Note: the PDK is modified. The flow below ran on IHP SG13G2 with a modified .lib file, in which the cells' delays, pin capacitances and power were randomly rescaled. The results are therefore not those of the original IHP SG13G2. The other PDK files (.lef, .gds, wire RC) are unchanged.

--- config.mk ---
export PLATFORM = ihp-sg13g2
export DESIGN_NAME = note_scheduler
export DESIGN_NICKNAME = d
export VERILOG_FILES = /design/src/rtl/note_scheduler.sv
export SDC_FILE = /design/constraint.sdc
export NUM_CORES = 1
export LEC_CHECK = 0
export BUFFER_PORTS_ARGS = -buffer_cell sg13g2_buf_2
export CORE_ASPECT_RATIO = 1.1
export CORE_MARGIN = 24
export CORE_UTILIZATION = 50
export DETAILED_ROUTE_END_ITERATION = 8
export LIB_FILES = /design/modified/sg13g2_stdcell_typ_1p20V_25C.lib
export PLACE_DENSITY = 0.74
export SLEW_MARGIN = 20
export SYNTH_ARGS = -nofsm -noshare
export SYNTH_HDL_FRONTEND = slang
export SYNTH_SLANG_ARGS = --single-unit
--- constraint.sdc ---
create_clock -name frame_clk -period 1.3 [get_ports frame_clk]
set_input_delay 0.13 -clock frame_clk [delete_from_list [all_inputs] [get_ports frame_clk]]
set_output_delay 0.13 -clock frame_clk [all_outputs]
set_load 0.02 [all_outputs]
--- src/rtl/note_scheduler.sv ---
// note_scheduler: spawns chart notes into a pool of dropper slots and keeps the score state.
// Build macro NOTE_SKIP_EN: a chart entry that stays blocked for lack of a free slot is
// dropped after eight stalled cycles and counted as a miss. Without it the chart just waits.
module note_scheduler #(
    parameter int unsigned NUM_SLOTS   = 4,
    parameter int unsigned CHART_DEPTH = 32,
    parameter int unsigned TICK_W      = 12,
    parameter int unsigned HIT_POINTS  = 10,
    localparam int unsigned AW         = $clog2(CHART_DEPTH)
) (
    input  logic                 frame_clk,
    input  logic                 Reset,
    input  logic [7:0]           keycode,
    input  logic [7:0]           keycode_second,
    output logic [AW-1:0]        chart_addr,
    input  logic                 chart_valid,
    input  logic [TICK_W-1:0]    chart_tick,
    input  logic [1:0]           chart_lane,
    output logic [NUM_SLOTS-1:0] slot_spawn,
    output logic [1:0]           slot_lane,
    output logic                 slot_clear,
    input  logic [NUM_SLOTS-1:0] slot_done,
    input  logic [NUM_SLOTS-1:0] slot_hit,
    output logic [TICK_W-1:0]    song_tick,
    output logic [15:0]          score,
    output logic [7:0]           combo,
    output logic [7:0]           miss_count,
    output logic                 playing,
    output logic                 finished
);
    typedef enum logic [1:0] {StIdle, StPlay, StDrain, StEnd} state_e;

    localparam logic [7:0] KeyStart = 8'h2C;
    localparam logic [7:0] KeyAbort = 8'h29;
    localparam logic [7:0] KeyExit  = 8'h01;

    state_e               state;
    logic [NUM_SLOTS-1:0] reserved, pending, hit_latch;
    logic [NUM_SLOTS-1:0] free_oh, svc_oh, capture;
    logic                 key_start, key_abort, key_exit, active, abort;
    logic                 entry_due, stalled, do_spawn, do_skip;
    logic                 free_found, svc_found, svc_hit, last_entry;
    logic [16:0]          score_sum;
    logic [8:0]           miss_sum;
    logic [1:0]           miss_inc;
    logic [15:0]          score_nx;
    logic [7:0]           combo_nx, miss_nx;
    logic [TICK_W-1:0]    tick_nx;

    assign key_start = (keycode == KeyStart) || (keycode_second == KeyStart);
    assign key_abort = (keycode == KeyAbort) || (keycode_second == KeyAbort);
    assign key_exit  = (keycode == KeyExit)  || (keycode_second == KeyExit);

    assign active     = (state == StPlay) || (state == StDrain);
    assign abort      = active && key_abort;
    // An abort in the same cycle suppresses any spawn or stall bookkeeping.
    assign entry_due  = (state == StPlay) && !key_abort && chart_valid && (chart_tick <= song_tick);
    assign do_spawn   = entry_due && free_found;
    assign stalled    = entry_due && !free_found;
    assign capture    = slot_done & reserved;
    assign svc_hit    = |(svc_oh & hit_latch);
    assign last_entry = (chart_addr == AW'(CHART_DEPTH - 1));
    assign tick_nx    = (song_tick == '1) ? song_tick : song_tick + TICK_W'(1);

    assign slot_spawn = do_spawn ? free_oh : '0;
    assign slot_lane  = do_spawn ? chart_lane : 2'd0;
    assign slot_clear = abort;
    assign playing    = active;
    assign finished   = (state == StEnd);

    // Pick the lowest-index free slot for spawning and the lowest-index pending slot to service
    always_comb begin
        free_found = 1'b0;
        free_oh    = '0;
        svc_found  = 1'b0;
        svc_oh     = '0;
        for (int i = 0; i < int'(NUM_SLOTS); i++) begin
            if (!reserved[i] && !free_found) begin
                free_found = 1'b1;
                free_oh[i] = 1'b1;
            end
            if (pending[i] && !svc_found) begin
                svc_found = 1'b1;
                svc_oh[i] = 1'b1;
            end
        end
    end

`ifdef NOTE_SKIP_EN
    logic [2:0] stall_cnt;

    assign do_skip = stalled && (stall_cnt == 3'd7);

    // Stall counter: counts stalled PLAY cycles, cleared by a spawn, a skip or a new song
    always_ff @(posedge frame_clk or posedge Reset) begin
        if (Reset) begin
            stall_cnt <= '0;
        end else if ((state == StIdle) && key_start) begin
            stall_cnt <= '0;
        end else if (do_spawn || do_skip) begin
            stall_cnt <= '0;
        end else if (stalled) begin
            stall_cnt <= stall_cnt + 3'd1;
        end
    end
`else
    assign do_skip = 1'b0;
`endif

    // Saturating score/combo/miss update for one serviced slot plus an optional skip
    always_comb begin
        score_nx  = score;
        combo_nx  = combo;
        miss_inc  = 2'd0;
        score_sum = {1'b0, score} + 17'(HIT_POINTS);
        if (svc_found) begin
            if (svc_hit) begin
                score_nx = score_sum[16] ? 16'hFFFF : score_sum[15:0];
                combo_nx = (combo == 8'hFF) ? combo : combo + 8'd1;
            end else begin
                combo_nx = '0;
                miss_inc = 2'd1;
            end
        end
        if (do_skip) begin
            combo_nx = '0;
            miss_inc = miss_inc + 2'd1;
        end
        miss_sum = {1'b0, miss_count} + {7'd0, miss_inc};
        miss_nx  = miss_sum[8] ? 8'hFF : miss_sum[7:0];
    end

    // Game FSM together with chart pointer, slot masks and score registers
    always_ff @(posedge frame_clk or posedge Reset) begin
        if (Reset) begin
            state      <= StIdle;
            chart_addr <= '0;
            reserved   <= '0;
            pending    <= '0;
            hit_latch  <= '0;
            song_tick  <= '0;
            score      <= '0;
            combo      <= '0;
            miss_count <= '0;
        end else begin
            unique case (state)
                StIdle: begin
                    if (key_start) begin
                        state      <= StPlay;
                        chart_addr <= '0;
                        reserved   <= '0;
                        pending    <= '0;
                        hit_latch  <= '0;
                        song_tick  <= '0;
                        score      <= '0;
                        combo      <= '0;
                        miss_count <= '0;
                    end
                end
                StPlay, StDrain: begin
                    if (key_abort) begin
                        state    <= StIdle;
                        reserved <= '0;
                        pending  <= '0;
                    end else begin
                        song_tick  <= tick_nx;
                        score      <= score_nx;
                        combo      <= combo_nx;
                        miss_count <= miss_nx;
                        // A slot serviced this cycle is freed; it can respawn next cycle
                        reserved   <= (reserved | slot_spawn) & ~svc_oh;
                        pending    <= (pending | capture) & ~svc_oh;
                        hit_latch  <= (hit_latch & ~capture) | (slot_hit & capture);
                        if (state == StPlay) begin
                            if (do_spawn || do_skip) begin
                                chart_addr <= chart_addr + AW'(1);
                                if (last_entry) begin
                                    state <= StDrain;
                                end
                            end else if (!chart_valid) begin
                                state <= StDrain;
                            end
                        end else if ((reserved == '0) && (pending == '0)) begin
                            state <= StEnd;
                        end
                    end
                end
                StEnd: begin
                    if (key_exit) begin
                        state <= StIdle;
                    end
                end
                default: state <= StIdle;
            endcase
        end
    end

endmodule

--- ihp-sg13g2_excerpts/config.mk ---
# Excerpt of ihp-sg13g2/config.mk
# The design's config.mk overrides what is set with ?=.
export DONT_USE_CELLS += \
sg13g2_lgcp_1 \
sg13g2_sighold \
sg13g2_slgcp_1 \
sg13g2_dfrbp_2
export CORE_MARGIN ?= 17.5
export PLACE_DENSITY ?= 0.65
export MIN_ROUTING_LAYER    ?= Metal2
export MAX_ROUTING_LAYER    ?= Metal5
--- ihp-sg13g2_excerpts/tech.lef ---
# Excerpt of ihp-sg13g2/lef/sg13g2_tech.lef
LAYER Metal2
  TYPE ROUTING ;
  DIRECTION VERTICAL ;
  PITCH 0.48 ;
  WIDTH 0.20 ;
END Metal2
LAYER Metal3
  TYPE ROUTING ;
  DIRECTION HORIZONTAL ;
  PITCH 0.42 ;
  WIDTH 0.20 ;
END Metal3
LAYER Metal4
  TYPE ROUTING ;
  DIRECTION VERTICAL ;
  PITCH 0.48 ;
  WIDTH 0.20 ;
END Metal4
LAYER Metal5
  TYPE ROUTING ;
  DIRECTION HORIZONTAL ;
  PITCH 0.42 ;
  WIDTH 0.20 ;
END Metal5
# Excerpt of ihp-sg13g2/lef/sg13g2_stdcell.lef
SITE CoreSite
  CLASS CORE ;
  SIZE 0.48 BY 3.78 ;
END CoreSite
--- ihp-sg13g2_excerpts/setRC.tcl ---
# Excerpt of ihp-sg13g2/setRC.tcl
# Resistance in kohm and capacitance in pF, per um of wire. Final timing uses extracted values instead.
set_layer_rc -layer Metal2 -resistance 2.53519E-03 -capacitance 1.69121E-04
set_layer_rc -layer Metal3 -resistance 1.54329E-03 -capacitance 1.82832E-04
set_layer_rc -layer Metal4 -resistance 6.31424E-04 -capacitance 1.66454E-04
set_layer_rc -layer Metal5 -resistance 6.84051E-04 -capacitance 8.57431E-05
set_wire_rc -signal -resistance 2.07259E-03 -capacitance 1.73072E-04
set_wire_rc -clock -resistance 2.48603E-03 -capacitance 1.44812E-04
--- ihp-sg13g2_excerpts/modified/cells.lib ---
/* modified .lib: these are not the original PDK's values */
/* Excerpt of the modified library that the flow read. Cells: for some kinds of gate, the type with
   the most total area after synthesis of the first run. Some cells of the worst setup path after
   layout of the first run are included. Some of that path's arcs have their delay table, with only
   the index points near the path's slews and loads. Of an arc's conditions, only those that set its
   delay on the path are kept. The other tables are samples, cut to their first index points. Other
   cells, attributes and tables are omitted. */
/* /design/modified/sg13g2_stdcell_typ_1p20V_25C.lib (modified) */
library (sg13g2_stdcell_typ_1p20V_25C) {
  delay_model : table_lookup;
  capacitive_load_unit (1,pf);
  leakage_power_unit : "1pW";
  time_unit : "1ns";
  voltage_unit : "1V";
  input_threshold_pct_fall : 50;
  input_threshold_pct_rise : 50;
  nom_voltage : 1.2;
  output_threshold_pct_fall : 50;
  output_threshold_pct_rise : 50;
  slew_lower_threshold_pct_fall : 20;
  slew_lower_threshold_pct_rise : 20;
  slew_upper_threshold_pct_fall : 80;
  slew_upper_threshold_pct_rise : 80;
  power_lut_template (POWER_7x7ds1) {
    variable_1 : input_transition_time;
    variable_2 : total_output_net_capacitance;
  }
  lu_table_template (TIMING_DELAY_7x7ds1) {
    variable_1 : input_net_transition;
    variable_2 : total_output_net_capacitance;
  }
  power_lut_template (passive_POWER_7x1ds1) {
    variable_1 : input_transition_time;
  }
  cell (sg13g2_a21o_1) {
    area : 12.7008;
    pin (X) {
      direction : "output";
      function : "((A1*A2)+B1)";
      max_capacitance : 0.3;
      timing () {
        related_pin : "A2";
        timing_sense : positive_unate;
        timing_type : combinational;
        when : "!B1";
        cell_fall (TIMING_DELAY_7x7ds1) {
          index_1 ("0.0186, 0.0966");
          index_2 ("0.001, 0.0234, 0.039");
          values ( \
            "0.111614, 0.183187, 0.223346", \
            "0.146302, 0.218606, 0.258697" \
          );
        }
      }
    }
    pin (A1) {
      direction : "input";
      capacitance : 0.002473;
    }
    pin (A2) {
      direction : "input";
      capacitance : 0.00255468;
    }
    pin (B1) {
      direction : "input";
      capacitance : 0.00239478;
    }
  }
  cell (sg13g2_a21oi_1) {
    area : 9.072;
    cell_leakage_power : 117.911;
    pin (Y) {
      direction : "output";
      function : "!((A1*A2)+B1)";
      max_capacitance : 0.3;
    }
    pin (A1) {
      direction : "input";
      capacitance : 0.00274267;
    }
    pin (A2) {
      direction : "input";
      capacitance : 0.00277504;
    }
    pin (B1) {
      direction : "input";
      capacitance : 0.00261924;
    }
  }
  cell (sg13g2_and2_1) {
    area : 9.072;
    cell_leakage_power : 149.995;
    pin (X) {
      direction : "output";
      function : "(A*B)";
      max_capacitance : 0.3;
      timing () {
        related_pin : "A";
        timing_sense : positive_unate;
        timing_type : combinational;
        cell_rise (TIMING_DELAY_7x7ds1) {
          index_1 ("0.0186, 0.0966, 0.174");
          index_2 ("0.001, 0.0234");
          values ( \
            "0.0497231, 0.101311", \
            "0.0738654, 0.126184", \
            "0.0897082, 0.142646" \
          );
        }
      }
    }
    pin (A) {
      direction : "input";
      capacitance : 0.00226288;
    }
    pin (B) {
      direction : "input";
      capacitance : 0.00225715;
    }
  }
  cell (sg13g2_buf_1) {
    area : 7.2576;
    cell_leakage_power : 72.8092;
    pin (X) {
      direction : "output";
      function : "A";
      max_capacitance : 0.3;
    }
    pin (A) {
      direction : "input";
      capacitance : 0.00217285;
    }
  }
  cell (sg13g2_buf_8) {
    area : 23.5872;
    pin (X) {
      direction : "output";
      function : "A";
      max_capacitance : 2.4;
      timing () {
        related_pin : "A";
        timing_sense : positive_unate;
        timing_type : combinational;
        cell_fall (TIMING_DELAY_7x7ds1) {
          index_1 ("0.0186, 0.0966");
          index_2 ("0.001, 0.1872, 0.312");
          values ( \
            "0.0699753, 0.142728, 0.182375", \
            "0.11122, 0.185316, 0.225029" \
          );
        }
      }
    }
    pin (A) {
      direction : "input";
      capacitance : 0.00822315;
    }
  }
  cell (sg13g2_dfrbpq_1) {
    area : 48.9888;
    cell_leakage_power : 316.52;
    pin (Q) {
      direction : "output";
      function : "IQ";
      max_capacitance : 0.3;
    }
    pin (CLK) {
      direction : "input";
      capacitance : 0.00271429;
      internal_power () {
        rise_power (passive_POWER_7x1ds1) {
          index_1 ("0.0186, 0.0966, 0.174");
          values ( \
            "0.0101631, 0.00980766, 0.00983195" \
          );
        }
      }
    }
    pin (D) {
      direction : "input";
      capacitance : 0.00139123;
    }
    pin (RESET_B) {
      direction : "input";
      capacitance : 0.00498493;
    }
    ff (IQ,IQN) {
      clear : "RESET_B'";
      clocked_on : "CLK";
      next_state : "D";
    }
  }
  cell (sg13g2_dfrbpq_2) {
    area : 50.8032;
    pin (Q) {
      direction : "output";
      function : "IQ";
      max_capacitance : 0.6;
      timing () {
        related_pin : "CLK";
        timing_sense : non_unate;
        timing_type : rising_edge;
        cell_fall (TIMING_DELAY_7x7ds1) {
          index_1 ("0.0186, 0.0966");
          index_2 ("0.001, 0.0468, 0.078");
          values ( \
            "0.138441, 0.19021, 0.219309", \
            "0.16963, 0.221339, 0.25047" \
          );
        }
      }
    }
    pin (CLK) {
      direction : "input";
      capacitance : 0.00272348;
    }
    pin (D) {
      direction : "input";
      capacitance : 0.00139481;
    }
    pin (RESET_B) {
      direction : "input";
      capacitance : 0.00502811;
    }
    ff (IQ,IQN) {
      clear : "RESET_B'";
      clocked_on : "CLK";
      next_state : "D";
    }
  }
  cell (sg13g2_inv_1) {
    area : 5.4432;
    cell_leakage_power : 38.432;
    pin (Y) {
      direction : "output";
      function : "!(A)";
      max_capacitance : 0.3;
      timing () {
        related_pin : "A";
        timing_sense : negative_unate;
        timing_type : combinational;
        cell_rise (TIMING_DELAY_7x7ds1) {
          index_1 ("0.0186, 0.0966");
          index_2 ("0.001, 0.0234");
          values ( \
            "0.0143953, 0.0594278", \
            "0.0278834, 0.0891653" \
          );
        }
      }
    }
    pin (A) {
      direction : "input";
      capacitance : 0.00309685;
    }
  }
  cell (sg13g2_mux2_1) {
    area : 18.144;
    cell_leakage_power : 283.29;
    pin (X) {
      direction : "output";
      function : "(!S*A0)+(S*A1)";
      max_capacitance : 0.3;
      timing () {
        related_pin : "A0";
        timing_sense : positive_unate;
        timing_type : combinational;
        cell_rise (TIMING_DELAY_7x7ds1) {
          index_1 ("0.0186, 0.0966");
          index_2 ("0.001, 0.0234");
          values ( \
            "0.0474351, 0.0898365", \
            "0.068758, 0.111359" \
          );
        }
      }
    }
    pin (A0) {
      direction : "input";
      capacitance : 0.00250249;
    }
    pin (A1) {
      direction : "input";
      capacitance : 0.00259615;
    }
    pin (S) {
      direction : "input";
      capacitance : 0.00454528;
    }
  }
  cell (sg13g2_nand2_2) {
    area : 10.8864;
    pin (Y) {
      direction : "output";
      function : "!(A*B)";
      max_capacitance : 0.6;
      timing () {
        related_pin : "A";
        timing_sense : negative_unate;
        timing_type : combinational;
        cell_rise (TIMING_DELAY_7x7ds1) {
          index_1 ("0.0186, 0.0966, 0.174");
          index_2 ("0.001, 0.0468");
          values ( \
            "0.0204448, 0.0866931", \
            "0.0389719, 0.129352", \
            "0.0479238, 0.162963" \
          );
        }
      }
    }
    pin (A) {
      direction : "input";
      capacitance : 0.00469696;
    }
    pin (B) {
      direction : "input";
      capacitance : 0.00479903;
    }
  }
  cell (sg13g2_nand3_1) {
    area : 9.072;
    cell_leakage_power : 55.7983;
    pin (Y) {
      direction : "output";
      function : "!(A*B*C)";
      max_capacitance : 0.3;
    }
    pin (A) {
      direction : "input";
      capacitance : 0.00241901;
    }
    pin (B) {
      direction : "input";
      capacitance : 0.00252797;
    }
    pin (C) {
      direction : "input";
      capacitance : 0.0025025;
    }
  }
  cell (sg13g2_nor2_1) {
    area : 7.2576;
    cell_leakage_power : 51.4126;
    pin (Y) {
      direction : "output";
      function : "!(A+B)";
      max_capacitance : 0.3;
      internal_power () {
        related_pin : "B";
        rise_power (POWER_7x7ds1) {
          index_1 ("0.0186, 0.0966, 0.174");
          index_2 ("0.001, 0.0234");
          values ( \
            "0.00199674, 0.00237021", \
            "0.00192217, 0.00214379", \
            "0.00205991, 0.00212402" \
          );
        }
      }
    }
    pin (A) {
      direction : "input";
      capacitance : 0.00325353;
    }
    pin (B) {
      direction : "input";
      capacitance : 0.00312339;
    }
  }
  cell (sg13g2_nor4_2) {
    area : 21.7728;
    pin (Y) {
      direction : "output";
      function : "!(A+B+C+D)";
      max_capacitance : 0.6;
      timing () {
        related_pin : "A";
        timing_sense : negative_unate;
        timing_type : combinational;
        cell_rise (TIMING_DELAY_7x7ds1) {
          index_1 ("0.0186, 0.0966, 0.174");
          index_2 ("0.001, 0.0468");
          values ( \
            "0.0900752, 0.312752", \
            "0.110695, 0.333817", \
            "0.124184, 0.34964" \
          );
        }
      }
    }
    pin (A) {
      direction : "input";
      capacitance : 0.006162;
    }
    pin (B) {
      direction : "input";
      capacitance : 0.00611736;
    }
    pin (C) {
      direction : "input";
      capacitance : 0.0060691;
    }
    pin (D) {
      direction : "input";
      capacitance : 0.00592135;
    }
  }
  cell (sg13g2_o21ai_1) {
    area : 9.072;
    cell_leakage_power : 79.7832;
    pin (Y) {
      direction : "output";
      function : "!((A1+A2)*B1)";
      max_capacitance : 0.3;
      timing () {
        related_pin : "A1";
        timing_sense : negative_unate;
        timing_type : combinational;
        cell_rise (TIMING_DELAY_7x7ds1) {
          index_1 ("0.0186, 0.0966");
          index_2 ("0.001, 0.0234");
          values ( \
            "0.0755309, 0.252699", \
            "0.107744, 0.289316" \
          );
        }
      }
      internal_power () {
        related_pin : "B1";
        rise_power (POWER_7x7ds1) {
          index_1 ("0.0186, 0.0966, 0.174");
          index_2 ("0.001, 0.0234");
          values ( \
            "0.001519, 0.00197964", \
            "0.00138144, 0.00176794", \
            "0.00151444, 0.00163819" \
          );
        }
      }
    }
    pin (A1) {
      direction : "input";
      capacitance : 0.00377614;
    }
    pin (A2) {
      direction : "input";
      capacitance : 0.00374147;
    }
    pin (B1) {
      direction : "input";
      capacitance : 0.00359479;
    }
  }
  cell (sg13g2_or3_1) {
    area : 12.7008;
    cell_leakage_power : 138.992;
    pin (X) {
      direction : "output";
      function : "(A+B+C)";
      max_capacitance : 0.3;
      timing () {
        related_pin : "C";
        timing_sense : positive_unate;
        timing_type : combinational;
        cell_fall (TIMING_DELAY_7x7ds1) {
          index_1 ("0.0186, 0.0966");
          index_2 ("0.001, 0.0234, 0.039");
          values ( \
            "0.0822272, 0.136773, 0.164811", \
            "0.103153, 0.158173, 0.18599" \
          );
        }
      }
    }
    pin (A) {
      direction : "input";
      capacitance : 0.00264611;
    }
    pin (B) {
      direction : "input";
      capacitance : 0.00257818;
    }
    pin (C) {
      direction : "input";
      capacitance : 0.00245114;
    }
  }
  cell (sg13g2_xnor2_1) {
    area : 14.5152;
    cell_leakage_power : 239.563;
    pin (Y) {
      direction : "output";
      function : "!(A^B)";
      max_capacitance : 0.3;
    }
    pin (A) {
      direction : "input";
      capacitance : 0.00460987;
    }
    pin (B) {
      direction : "input";
      capacitance : 0.00417241;
    }
  }
  cell (sg13g2_xor2_1) {
    area : 14.5152;
    pin (X) {
      direction : "output";
      function : "(A^B)";
      max_capacitance : 0.3;
      timing () {
        related_pin : "B";
        timing_sense : positive_unate;
        timing_type : combinational;
        when : "!A";
        cell_fall (TIMING_DELAY_7x7ds1) {
          index_1 ("0.0186, 0.0966, 0.174");
          index_2 ("0.001, 0.0234");
          values ( \
            "0.0850127, 0.14897", \
            "0.117787, 0.183261", \
            "0.140105, 0.207226" \
          );
        }
      }
    }
    pin (A) {
      direction : "input";
      capacitance : 0.00471112;
    }
    pin (B) {
      direction : "input";
      capacitance : 0.0042112;
    }
  }
}
(results with the modified .lib)
# Word-level counts from Yosys, hierarchy flattened
# Cells that the tools add are included.
# totals
ram_bits	0
register_bits	63
inputBits	41
latch_bits	0
wordCells	146
mem_count	0
romBits	0
# classes
n_mux	58
order_cmp	1
bitwise	11
div_mod_pow	0
addsub	5
reduce_logical	38
multipliers	0
n_eq_ne	24
shifts	0
# op_table
op	count
$mux 16	5
$mux 8	7
$mux 12	3
$eq 8x6->1 const B	4
$pmux 16 s2	1
$pmux 8 s2	2
$and 4x4->4	6
$pmux 12 s2	1
$pmux 4 s2	3
$mux 4	5
$mux 5	4
$reduce_and 5->1	4
$mux 2	9
$add 16x4->17 const B	1
$eq 8x1->1 const B	2
$mux 1	16
$ne 2x2->1 const B	7
$add 12x1->12 const B	1
$eq 12x12->1 const B	1
$le 12x12->1	1
$logic_and 1x1->1	12
$or 4x4->4	3
$ne 5x5->1 const B	2
$pmux 5 s2	1
other kinds (22)	36

# Depth between registers and ports, before layout
# Gate-level depths: netlist of the first run.
# logic_depth
depth_word	18
mapped_depth	11
mapped_depth_nobuf	8

# Worst setup path before layout of the first run
# OpenSTA, ideal clock, no wires.
# synth_timing
kind	reg-to-output
startpoint	register song_tick[9]
endpoint	output port slot_lane[0]
required_time_ns	1.170
arrival_time_ns	1.254
path_slack_ns	-0.084
path_stages_with_launch	10
cell_sequence	dfrbpq_1 > buf_2 > xor2_1 > nor4_1 > nand4_1 > or3_1 > a21oi_1 > buf_2 > nor2_1 > and2_1
# synth_via
elab_chain_len	4
# synth_rtl
element	line_no	rtl
start: declaration	24	output logic [TICK_W-1:0] song_tick,
start signal: assignment	166	song_tick <= tick_nx;
$le 12x12->1	57	assign entry_due = (state == StPlay) && !key_abort && chart_valid && (chart_tick <= song_tick);
$logic_and 1x1->1	57	
$logic_and 1x1->1	58	assign do_spawn = entry_due && free_found;
$mux 2	66	assign slot_lane = do_spawn ? chart_lane : 2'd0;
end: declaration	20	output logic [1:0] slot_lane,
# Every way passes these cells.

# Worst setup path after layout of the first run
# layout_timing
startpoint	register song_tick[10]
endpoint	output port slot_spawn[0]
# layout_via
elab_chain_len	4
# layout_rtl
element	line_no	rtl
$le 12x12->1	57	
$logic_and 1x1->1	57	
$logic_and 1x1->1	58	
$mux 4	65	assign slot_spawn = do_spawn ? free_oh : '0;
end: declaration	19	output logic [NUM_SLOTS-1:0] slot_spawn,
# Every way passes these cells.

# Use of the excerpt's cells after synthesis of the first run
# synth_cells_by_type
cell	count	total_area_um2
dfrbpq_1	63	3086.3
o21ai_1	62	562.5
nor2_1	54	391.9
nand3_1	40	362.9
a21oi_1	39	353.8
inv_1	39	212.3
and2_1	21	190.5
buf_1	24	174.2
mux2_1	6	108.9
a21o_1	6	76.2
xnor2_1	5	72.6
xor2_1	4	58.1
or3_1	4	50.8
buf_8	2	47.2
nor4_2	2	43.5
nand2_2	1	10.9
types not in the excerpt (18)	153	1549.1
total	525	7351.5

# Worst setup path after layout of the first run, arc by arc
# Extracted parasitics: loads include the wires, and delays are computed at the effective capacitance, not at the whole load.
# layout_launch
kind	reg-to-output
launch_clk_at_ns	0.3649
# layout_path_arcs
cell	arc	edges	input_wire_delay_ns	in_slew_ns	fanout	output_load_pF	arc_delay_ns	out_arrival_ns
dfrbpq_2	CLK -> Q	rise -> fall	0.0000	0.0340	3	0.0176	0.1632	0.5282
xor2_1	B -> X	fall -> fall	0.0004	0.0331	1	0.0094	0.1151	0.6437
nor4_2	A -> Y	fall -> rise	0.0001	0.0779	2	0.0076	0.1381	0.7818
nand4_1	A -> Y	rise -> fall	0.0001	0.1032	2	0.0091	0.1525	0.9345
buf_1	A -> X	fall -> fall	0.0001	0.1388	1	0.0040	0.1155	1.0501
or3_1	C -> X	fall -> fall	0.0000	0.0296	2	0.0066	0.0989	1.1490
a21o_1	A2 -> X	fall -> fall	0.0000	0.0318	4	0.0172	0.1692	1.3183
buf_1	A -> X	fall -> fall	0.0003	0.0767	1	0.0065	0.1009	1.4195
nand2_2	A -> Y	fall -> rise	0.0001	0.0343	2	0.0162	0.0476	1.4672
nor2_2	B -> Y	rise -> fall	0.0003	0.0544	1	0.0153	0.0420	1.5095
buf_8	A -> X	fall -> fall	0.0003	0.0419	1	0.0239	0.0912	1.6010
# layout_path_end
arrival_time_ns	1.6014
required_time_ns	1.1700
path_slack_ns	-0.4314

(results with the modified .lib)
==> flow_summary_export.csv, run 1 <==
group,metric,value,unit
worst_setup_path,arrival,1.60,ns
sta,fin_hold_ws,0.0498,ns
yosys,synth_simple_gate_area_frac,0.312,
grt,grt_max_degree,17,
final_layout,multi_input_comb_area,3850,um^2
sta,finalHoldViolations,0,
worst_setup_path,path_buf_inv,3,
clock_tree,clock-root-buffer,"buf_4",
floorplan,initial_utilization,0.528,
clock_tree,cts_buffers,17,
worst_setup_path,crit_top_cell,"buf_1",
clock_tree,clk_latency,0.37,ns
yosys,syn-num-nets,566,
outcome,status,"finished, violations left",
detailed_routing,ant_nets,0,
worst_hold_path,min_path_type,"input pin to async pin",
final_layout,drive_above_1_share,0.248,
yosys,synth-seq-cells,63,
place,post-dp-hpwl,13900,um
detailed_routing,drc,0,
final_layout,fin_util,0.699,
place,gp_congestion,0.529,
yosys,synth_comb_area_leader,"simple AND/OR/NAND/NOR gates",
detailed_routing,route.vias.total,4409,
worst_setup_path,path_delay_family,"simple AND/OR/NAND/NOR gates",
yosys,synth_compound_gate_area_share,0.163,
floorplan,dieArea,28700,um^2
place,numPortBuffers,98,
clock_tree,cts_tree,"done",
floorplan,tap_cells,0,
yosys,ys_types,34,
worst_setup_path,cp-end-kind,"output port",
yosys,yosysWarnings,1,
grt,grt_pass1_wl,27700,um
detailed_routing,viasPerCell,6.04,
clock_tree,path_clk_slew,0.04,ns
final_layout,final_area,9740,um^2
detailed_routing,wl_per_cell,24.0,um
floorplan,num_io_pins,99,
sta,relSlewSlack,0.902,
sta,slew_violations,0,
clock_tree,htreeDepth,4,
sta,period_needed,1.73,ns
yosys,yosysSeqAreaShare,0.420,
flow_run,cap_violations,0,
sta,fin_crit_sh,1.33,
grt,grtUsageTotal,0.0848,
yosys,syn-cell-area,7350,um^2
yosys,synth_area_per_cell,14.0,um^2
yosys,synthXorXnorAreaFrac,0.0178,
yosys,synth_cells,525,
grt,grt_pass1_vias,4250,
clock_tree,cts.sinks,63,
detailed_routing,dr.pass1.iters,4,
yosys,synth_top_area_frac,0.420,
detailed_routing,drtIter0Drc,293,
sta,layout_setup_ws,-0.431,ns
final_layout,regArea,3090,um^2
floorplan,die_h,175,um
grt,grt_overflow,0,
floorplan,rows,32,
final_layout,syn_to_final_growth,32.5,%
sta,rsz0062_at_grt,"true",
sta,fin_skew,0.00598,ns
worst_setup_path,worstPathCellList,"xor2_1, nor4_2, nand4_1, buf_1, or3_1, a21o_1, buf_1, nand2_2, nor2_2, buf_8",
floorplan,die_w,164,um
place,placed_cell_area,8810,um^2
power_and_ir_drop,static-leakage-power,0.213,uW
grt,antenna_found_initial,0,
sta,max_freq,578,MHz
sta,tightestPinTransition,0.246,ns
worst_setup_path,cp.required,1.17,ns
clock_tree,cts.path.max_buffers,2,
outcome,violations,"fanout limit, setup timing",
worst_setup_path,critical-path-max-stage-delay,0.17,ns
final_layout,nets,772,
yosys,synth.area.mux_share,0.0148,
sta,drv_fanout,1,
worst_setup_path,worst-path-max-fanout,4,
sta,setup-violations-final,14,
final_layout,n_fill_cell,712,
worst_setup_path,path_class,"register to output port",
detailed_routing,drt-total-wl,17600,um
yosys,yosysTopAreaCell,"dfrbpq_1",
floorplan,fp.coreArea,13900,um^2
yosys,yosys-top-cells-area,"dfrbpq_1 42%, o21ai_1 7.7%, nor2_1 5.3%",
worst_setup_path,cpMaxStageDelayCell,"a21o_1",
power_and_ir_drop,powerDensity,752,nW/um^2
worst_setup_path,startpoint_type,"register",
power_and_ir_drop,vdd_drop_max,16900,uV
final_layout,n_antenna_cell,0,
-- area by class of cell --
| class | instances | share of cell area |
|---|---|---|
| Multi-Input combinational cell | 387 | 0.395 |
| Sequential cell | 63 | 0.318 |
| Timing Repair Buffer | 223 | 0.224 |
| Clock buffer | 17 | 0.0402 |
| Inverter | 39 | 0.0227 |
| Clock inverter | 1 | 0.000559 |
-- final timing paths --
check,startpoint,end,slack (ns),depth (start not counted)
max,song_tick[10],slot_spawn[0],-0.43,10
min,Reset,state[0],0.05,2
max reg2reg,song_tick[9],state[0],-0.15,11
min reg2reg,combo[4],combo[4],0.26,2
max in group asynchronous,Reset,miss_count[3],0.83,4
min in group frame_clk,keycode[5],state[0],0.13,6
-- metrics by stage --
step	total power [uW]	setup WS [ns]	TNS, ns	std cells
after floorplan	4670	0.0000486	0	525
after global placement	5550	-0.0862	-2.13	687
after detailed placement	5630	-0.117	-3.96	687
after CTS	7120	-0.452	-3.77	727
after global routing	7760	-0.621	-6.45	730
final	7320	-0.431	-3.42	730
-- where the power goes --
part	internal [uW]	switching [uW]
sequential	2840	219
clock	876	527
combinational	1280	1590
total	4990	2340
-- kinds of logic after synthesis --
| group | Yosys count |
|---|---|
| buf+inv | 75 |
| simple gates | 248 |
| mux | 6 |
| xor+xnor | 9 |
| compound gates | 124 |
| flops | 63 |
-- synth_stat cells, drive strengths merged --
master	number
dfrbpq	63
o21ai	62
nor2	55
a21oi	40
nand3	40
inv	39
buf	36
nand2	28
nor2b	24
and2	21
nand4	18
nand2b	12
a22oi	11
nor3	11
and3	10
nor4	10
a21o	6
mux2	6
nand3b	6
a221oi	5
and4	5
xnor2	5
or3	4
xor2	4
or2	3
or4	1
-- timing repair --
action                     in CTS  in global routing
pin swaps                      13                 32
gates cloned                    0                  0
resized for setup              17                 30
setup endpoints to repair      14                 50
hold endpoints to repair        9                  0
hold buffers                    9                  0
setup buffers                  14                 12
-- sequential cells by signal, indices dropped and copies added, names as in the netlist --
register    flops
chart_addr      5
combo           8
hit_latch       4
miss_count      8
pending         4
reserved        4
score          16
song_tick      12
state           2
-- cells in the final DEF (no fill, tap or decap), drive strengths merged --
cell	count
or3	4
nand2	28
nor3	11
o21ai	62
nor4	10
buf	231
nand3b	6
and2	21
nand3	40
dfrbpq	63
dlygate4sd3	9
and3	10
or2	3
xnor2	5
a221oi	5
xor2	4
a21oi	40
and4	5
nand4	18
mux2	6
nand2b	12
a22oi	11
nor2b	24
inv	40
nor2	55
a21o	6
or4	1
-- metal layers --
layer / vias to the layer above / wire (um) / GRT usage
Metal1: 2281 / - / -
Metal2: 1989 / 9860 / 0.230
Metal3: 139 / 6940 / 0.120
Metal4: 0 / 746 / 0.000624
Metal5: - / 0 / 0
Note: power is estimated with default switching activity, not from simulation.
==> run 2: changes to the inputs <==
--- a/config.mk
+++ b/config.mk
@@ -10,6 +10,7 @@
 export CORE_MARGIN = 24
 export CORE_UTILIZATION = 50
 export DETAILED_ROUTE_END_ITERATION = 8
+export GPL_TIMING_DRIVEN = 0
 export LIB_FILES = /design/modified/sg13g2_stdcell_typ_1p20V_25C.lib
 export PLACE_DENSITY = 0.74
 export SLEW_MARGIN = 20
(results with the modified .lib)
==> run 2 against run 1 <==
Effect of this change:
- the run still ends with fanout limit, setup timing unresolved
- sequential share of layout area down 1.4 points
- flip-flop and latch count did not move
- worst hold slack gained 0.10 ns
- power up 9.0%
- first-iteration DRC count up 11%
- via count increased by 6.0%
- clock power barely moved
- global-route usage rose by 0.53 points
- largest cell class unchanged
==> flow_summary_export.csv, run 2 (synthesis results as in run 1) <==
group,metric,value,unit
outcome,status,"finished, violations left",
outcome,violations,"fanout limit, setup timing",
sta,fin_hold_ws,0.150,ns
detailed_routing,wl_metal3,7780,um
worst_hold_path,worstHoldStart,"keycode_second[1]",
detailed_routing,drc,0,
clock_tree,cts_tree,"done",
sta,setup-violations-final,35,
sta,fin_skew,0.00332,ns
place,dp_slack,-0.662,ns
final_layout,syn_to_final_growth,39.2,%
final_layout,biggestRegsByFlops,"score x16, song_tick x12",
final_layout,mostFrequentLayoutCells,"112 x buf_2, 79 x buf_1, 62 x o21ai_1, 51 x dfrbpq_1, 46 x nor2_1",
floorplan,initial_utilization,0.528,
place,post-dp-hpwl,14000,um
detailed_routing,ant_nets,0,
clock_tree,htreeDepth,4,
sta,layout_setup_ws,-0.526,ns
floorplan,tap_cells,0,
worst_setup_path,worst-path-max-fanout,4,
power_and_ir_drop,static-leakage-power,0.207,uW
worst_hold_path,min_delay_path_depth,6,
worst_hold_path,min_path_type,"input pin to register",
worst_setup_path,cp.required,1.17,ns
detailed_routing,viasPerCell,6.31,
power_and_ir_drop,powerDensity,780,nW/um^2
floorplan,die_h,175,um
detailed_routing,wl_per_cell,26.7,um
worst_setup_path,rr_worst_depth,17,
detailed_routing,metal2_length,10700,um
grt,grt_pass1_wl,29600,um
worst_setup_path,path_class,"register to output port",
floorplan,fp.coreArea,13900,um^2
worst_setup_path,r2r_slack,-0.44,ns
place,numPortBuffers,98,
clock_tree,cts_buffers,17,
worst_hold_path,min_to,"state[0]",
sta,max_freq,548,MHz
detailed_routing,drtIter0Drc,326,
worst_setup_path,cp-end-kind,"output port",
worst_setup_path,timing.rr.end,"state[1]",
power_and_ir_drop,vdd_drop_max,14900,uV
sta,slew_violations,0,
final_layout,drive_above_1_share,0.310,
floorplan,dieArea,28700,um^2
grt,grtUsageTotal,0.0901,
grt,grt_overflow,0,
detailed_routing,dr.pass1.iters,5,
final_layout,largest_reg_flops,16,
sta,relSlewSlack,0.889,
sta,drv_fanout,1,
grt,antenna_found_initial,0,
grt,grt_pass1_vias,4440,
sta,period_needed,1.83,ns
final_layout,nets,783,
final_layout,mostFrequentLayoutCell,"buf_2",
final_layout,n_antenna_cell,0,
clock_tree,cts.sinks,63,
sta,finalHoldViolations,0,
floorplan,die_w,164,um
clock_tree,clock-root-buffer,"buf_4",
worst_setup_path,reg2reg_from,"song_tick[4]",
flow_run,cap_violations,0,
clock_tree,clk_latency,0.36,ns
detailed_routing,route.vias.total,4673,
sta,tightestPinTransition,0.277,ns
detailed_routing,wl_metal4,1290,um
floorplan,rows,32,
clock_tree,path_clk_slew,0.04,ns
grt,grt_max_degree,17,
final_layout,regMostFlops,"score",
clock_tree,cts.path.max_buffers,2,
place,gp_congestion,0.526,
worst_setup_path,startpoint_type,"register",
sta,rsz0062_at_grt,"true",
worst_setup_path,arrival,1.70,ns
sta,fin_crit_sh,1.40,
floorplan,num_io_pins,99,
detailed_routing,drt-total-wl,19800,um
run 2: cell types whose count changed in the layout (fill, tap and decap cells not counted), sizes merged:
cell	delta
buf	+11
run 2: stage by stage:
stage	power (uW)	std cells	util	area, um^2	TNS [ns]
6_report	7990	741	0.735	10200	-5.49
5_1_grt	8390	741	0.735	10200	-9.48
4_1_cts	7450	705	0.688	9590	-3.74
3_5_place_dp	5570	649	0.610	8500	-26.18
3_3_place_gp	5390	623	0.597	8310	-20.84
2_1_floorplan	4670	525	-	7420	0
run 2: critical path, cell delays in order (launching register included):
cell	delay (ns)
dfrbpq_2	0.16
buf_1	0.07
nor2b_1	0.06
nor4_1	0.13
nand4_1	0.15
buf_4	0.13
or3_1	0.11
buf_1	0.08
a21o_2	0.17
buf_1	0.09
nand2_2	0.04
nor2_2	0.04
buf_8	0.09
run 2: area by class of cell:
class / instances / area, um^2
multi-input combinational: 387 / 3970
fill: 636 / 3700
clock buffer: 17 / 392
sequential: 63 / 3110
clock inverter: 1 / 5.44
buffer: 20 / 240
inverter: 39 / 232
timing repair buffer: 214 / 2290
run 2: how the worst max path moves through the flow:
| stage | startpoint | to | slack [ns] |
|---|---|---|---|
| floorplan | song_tick[10] | slot_lane[0] | 0.00005 |
| global placement | keycode[6] | combo[1] | -0.35 |
| detailed placement | state[0] | score[6] | -0.66 |
| CTS | song_tick[9] | slot_lane[0] | -0.45 |
| global route | song_tick[9] | slot_lane[0] | -0.66 |
| finish | song_tick[4] | slot_spawn[0] | -0.53 |
run 2: repair_timing:
item | in CTS | in global routing
hold buffers | 9 | 0
endpoints found under the hold margin | 9 | 0
endpoints found under the setup margin | 70 | 62
setup buffers | 43 | 48
gates resized for setup | 64 | 73
pin swaps | 31 | 66
run 2: layer usage:
layer   vias to the layer above  share of wire  global-route usage
Metal1                     2308              -                   -
Metal2                     2152           0.54               0.236
Metal3                      213           0.39               0.129
Metal4                        0          0.065             0.00702
Metal5                        -              0                   0
run 2: power breakdown:
part	total (uW)	switching, uW	internal (uW)
Clock	1420	544	875
Sequential	3100	249	2850
Combinational	3470	1810	1660
Total	7990	2600	5380
==> run 3: changes to the inputs <==
--- a/config.mk
+++ b/config.mk
@@ -8,11 +8,11 @@
 export BUFFER_PORTS_ARGS = -buffer_cell sg13g2_buf_2
 export CORE_ASPECT_RATIO = 1.1
 export CORE_MARGIN = 24
-export CORE_UTILIZATION = 50
+export CORE_UTILIZATION = 56
 export DETAILED_ROUTE_END_ITERATION = 8
 export GPL_TIMING_DRIVEN = 0
 export LIB_FILES = /design/modified/sg13g2_stdcell_typ_1p20V_25C.lib
-export PLACE_DENSITY = 0.74
+export PLACE_DENSITY = 0.79
 export SLEW_MARGIN = 20
 export SYNTH_ARGS = -nofsm -noshare
 export SYNTH_HDL_FRONTEND = slang
==> constraint.sdc (replaced) <==
create_clock -name frame_clk -period 2 [get_ports frame_clk]
set_input_delay 0.2 -clock frame_clk [delete_from_list [all_inputs] [get_ports frame_clk]]
set_output_delay 0.2 -clock frame_clk [all_outputs]
set_load 0.02 [all_outputs]
(results with the modified .lib)
==> run 3 against run 2 <==
Effect of this change:
- the flow finishes with violations (fanout limit)
- worst hold slack worse by 0.11 ns
- critical path depth fell by 2
- worst setup slack better by 0.64 ns
- first-iteration DRC count decreased by 13%
- sequential power down 36%
- critical endpoint is now slot_spawn[3]
==> flow_summary_export.csv, run 3 (synthesis results as in run 1) <==
group,metric,value,unit
grt,grt_pass1_vias,4087,
worst_setup_path,critical-path-max-stage-delay,0.18,ns
floorplan,num_io_pins,99,
worst_hold_path,min_path_type,"input pin to register",
final_layout,biggestRegsByFlops,"score x16, song_tick x12",
worst_setup_path,worst-path-max-fanout,6,
sta,relSlewSlack,0.813,
detailed_routing,route.vias.total,4279,
detailed_routing,ant_nets,0,
place,numPortBuffers,98,
clock_tree,cts_tree,"done",
worst_setup_path,reg2reg_from,"state[0]",
sta,slew_violations,0,
worst_setup_path,path_class,"register to output port",
sta,fin_crit_sh,0.944,
final_layout,n_fill_cell,655,
sta,rsz0062_at_grt,"true",
floorplan,rows,31,
worst_hold_path,min_delay_path_depth,3,
final_layout,regArea,3090,um^2
detailed_routing,drtIter0Drc,282,
sta,drv_fanout,1,
grt,grtUsageTotal,0.0892,
power_and_ir_drop,static-leakage-power,0.191,uW
worst_setup_path,path_delay_family,"simple AND/OR/NAND/NOR gates",
clock_tree,htreeDepth,4,
worst_setup_path,rr_worst_depth,14,
grt,antenna_found_initial,0,
final_layout,syn_to_final_growth,21.1,%
worst_setup_path,startpoint,"song_tick[8]",
clock_tree,cts.sinks,63,
worst_setup_path,cpMaxStageDelayCell,"dfrbpq_2",
final_layout,n_antenna_cell,0,
detailed_routing,wl_per_cell,25.8,um
floorplan,tap_cells,0,
place,gp_congestion,0.531,
worst_setup_path,r2r_slack,0.24,ns
detailed_routing,metal2_length,9640,um
worst_setup_path,cp-end-kind,"output port",
sta,period_needed,1.89,ns
clock_tree,clock-root-buffer,"buf_4",
worst_hold_path,min_to,"pending[0]",
clock_tree,cts_hold_buf,0,
worst_setup_path,arrival,1.69,ns
detailed_routing,drt-total-wl,17300,um
final_layout,mostFrequentLayoutCell,"buf_2",
final_layout,fin_util,0.697,
detailed_routing,drc,0,
worst_setup_path,cp.required,1.80,ns
outcome,violations,"fanout limit",
sta,fin_hold_ws,0.0373,ns
sta,fin_skew,0.00523,ns
place,post-dp-hpwl,13800,um
clock_tree,clk_latency,0.37,ns
final_layout,largest_reg_flops,16,
floorplan,fp.coreArea,12800,um^2
clock_tree,path_clk_slew,0.04,ns
worst_setup_path,path_buf_inv,3,
final_layout,nets,713,
sta,max_freq,530,MHz
sta,setup-violations-final,0,
floorplan,die_w,157,um
sta,finalHoldViolations,0,
worst_setup_path,timing.rr.end,"score[2]",
sta,tightestPinTransition,0.470,ns
power_and_ir_drop,powerDensity,506,nW/um^2
power_and_ir_drop,design_power_total,4500,uW
floorplan,die_h,168,um
clock_tree,cts.path.max_buffers,2,
detailed_routing,wl_metal4,869,um
flow_run,cap_violations,0,
grt,grt_max_degree,17,
clock_tree,cts_buffers,17,
detailed_routing,wl_metal3,6790,um
worst_setup_path,worstPathCellList,"xor2_1, nor4_2, nand4_1, buf_2, buf_1, nor2_1, a21o_2, nand4_1, nor2_1, buf_2",
floorplan,initial_utilization,0.576,
grt,grt_pass1_wl,27000,um
final_layout,mostFrequentLayoutCells,"111 x buf_2, 62 x o21ai_1, 60 x dfrbpq_1, 53 x nor2_1, 48 x buf_1",
floorplan,dieArea,26400,um^2
final_layout,regMostFlops,"score",
power_and_ir_drop,vdd_drop_max,7630,uV
worst_setup_path,startpoint_type,"register",
final_layout,drive_above_1_share,0.218,
grt,grt_overflow,0,
outcome,status,"finished, violations left",
worst_hold_path,worstHoldStart,"slot_done[0]",
detailed_routing,dr.pass1.iters,4,
detailed_routing,viasPerCell,6.38,
final_layout,multi_input_comb_area,3750,um^2
## run 3: timing repair
action                                  CTS  global route
setup buffers                             4             5
endpoints found under the setup margin    6            21
pin swaps                                 2             6
resized for setup                         4            11
## run 3: final cells by class
type                       instances  share of cell area
sequential                        63               0.347
clock inverter                     1            0.000612
clock buffer                      17              0.0440
inverter                          39              0.0239
multi-input combinational        387               0.422
timing repair buffer             133               0.131
buffer                            31              0.0318
## run 3: how the worst max path moves through the flow
stage,to,cells past startpoint
2_1_floorplan,slot_lane[0],9
4_1_cts,slot_spawn[3],11
6_report,slot_spawn[3],10
3_3_place_gp,combo[1],10
3_5_place_dp,score[2],14
5_1_grt,slot_spawn[3],10
## run 3: layer usage
metal,GRT usage,part of all wire,up-vias
Metal1,-,-,2161
Metal2,0.240,0.56,1934
Metal3,0.126,0.39,182
Metal4,0.00356,0.050,2
Metal5,0,0.00081,-
## run 3: metrics by stage
step                cells  worst slack [ns]  area, um^2  setup TNS (ns)
detailed placement    649            0.0611        8430               0
global route          671           -0.0398        8900         -0.0398
global placement      623             0.280        8240               0
floorplan             525             0.546        7350               0
CTS                   670            0.0186        8870               0
finish                671             0.112        8900               0
## run 3: report_power, final
group	internal (uW)	switching, uW
clock	569	335
combinational	636	998
sequential	1840	122
total	3050	1460
## run 3: worst reg2reg max path, stage by stage, from the launching register on
cell and delay, ns:
dfrbpq_1 0.15, buf_8 0.09, xnor2_1 0.10, buf_2 0.12, buf_2 0.15, inv_1 0.12, and3_1 0.10, buf_1 0.09
buf_2 0.15, nand2_1 0.08, buf_1 0.13, buf_2 0.17, nor2_1 0.07, o21ai_1 0.07, o21ai_1 0.06
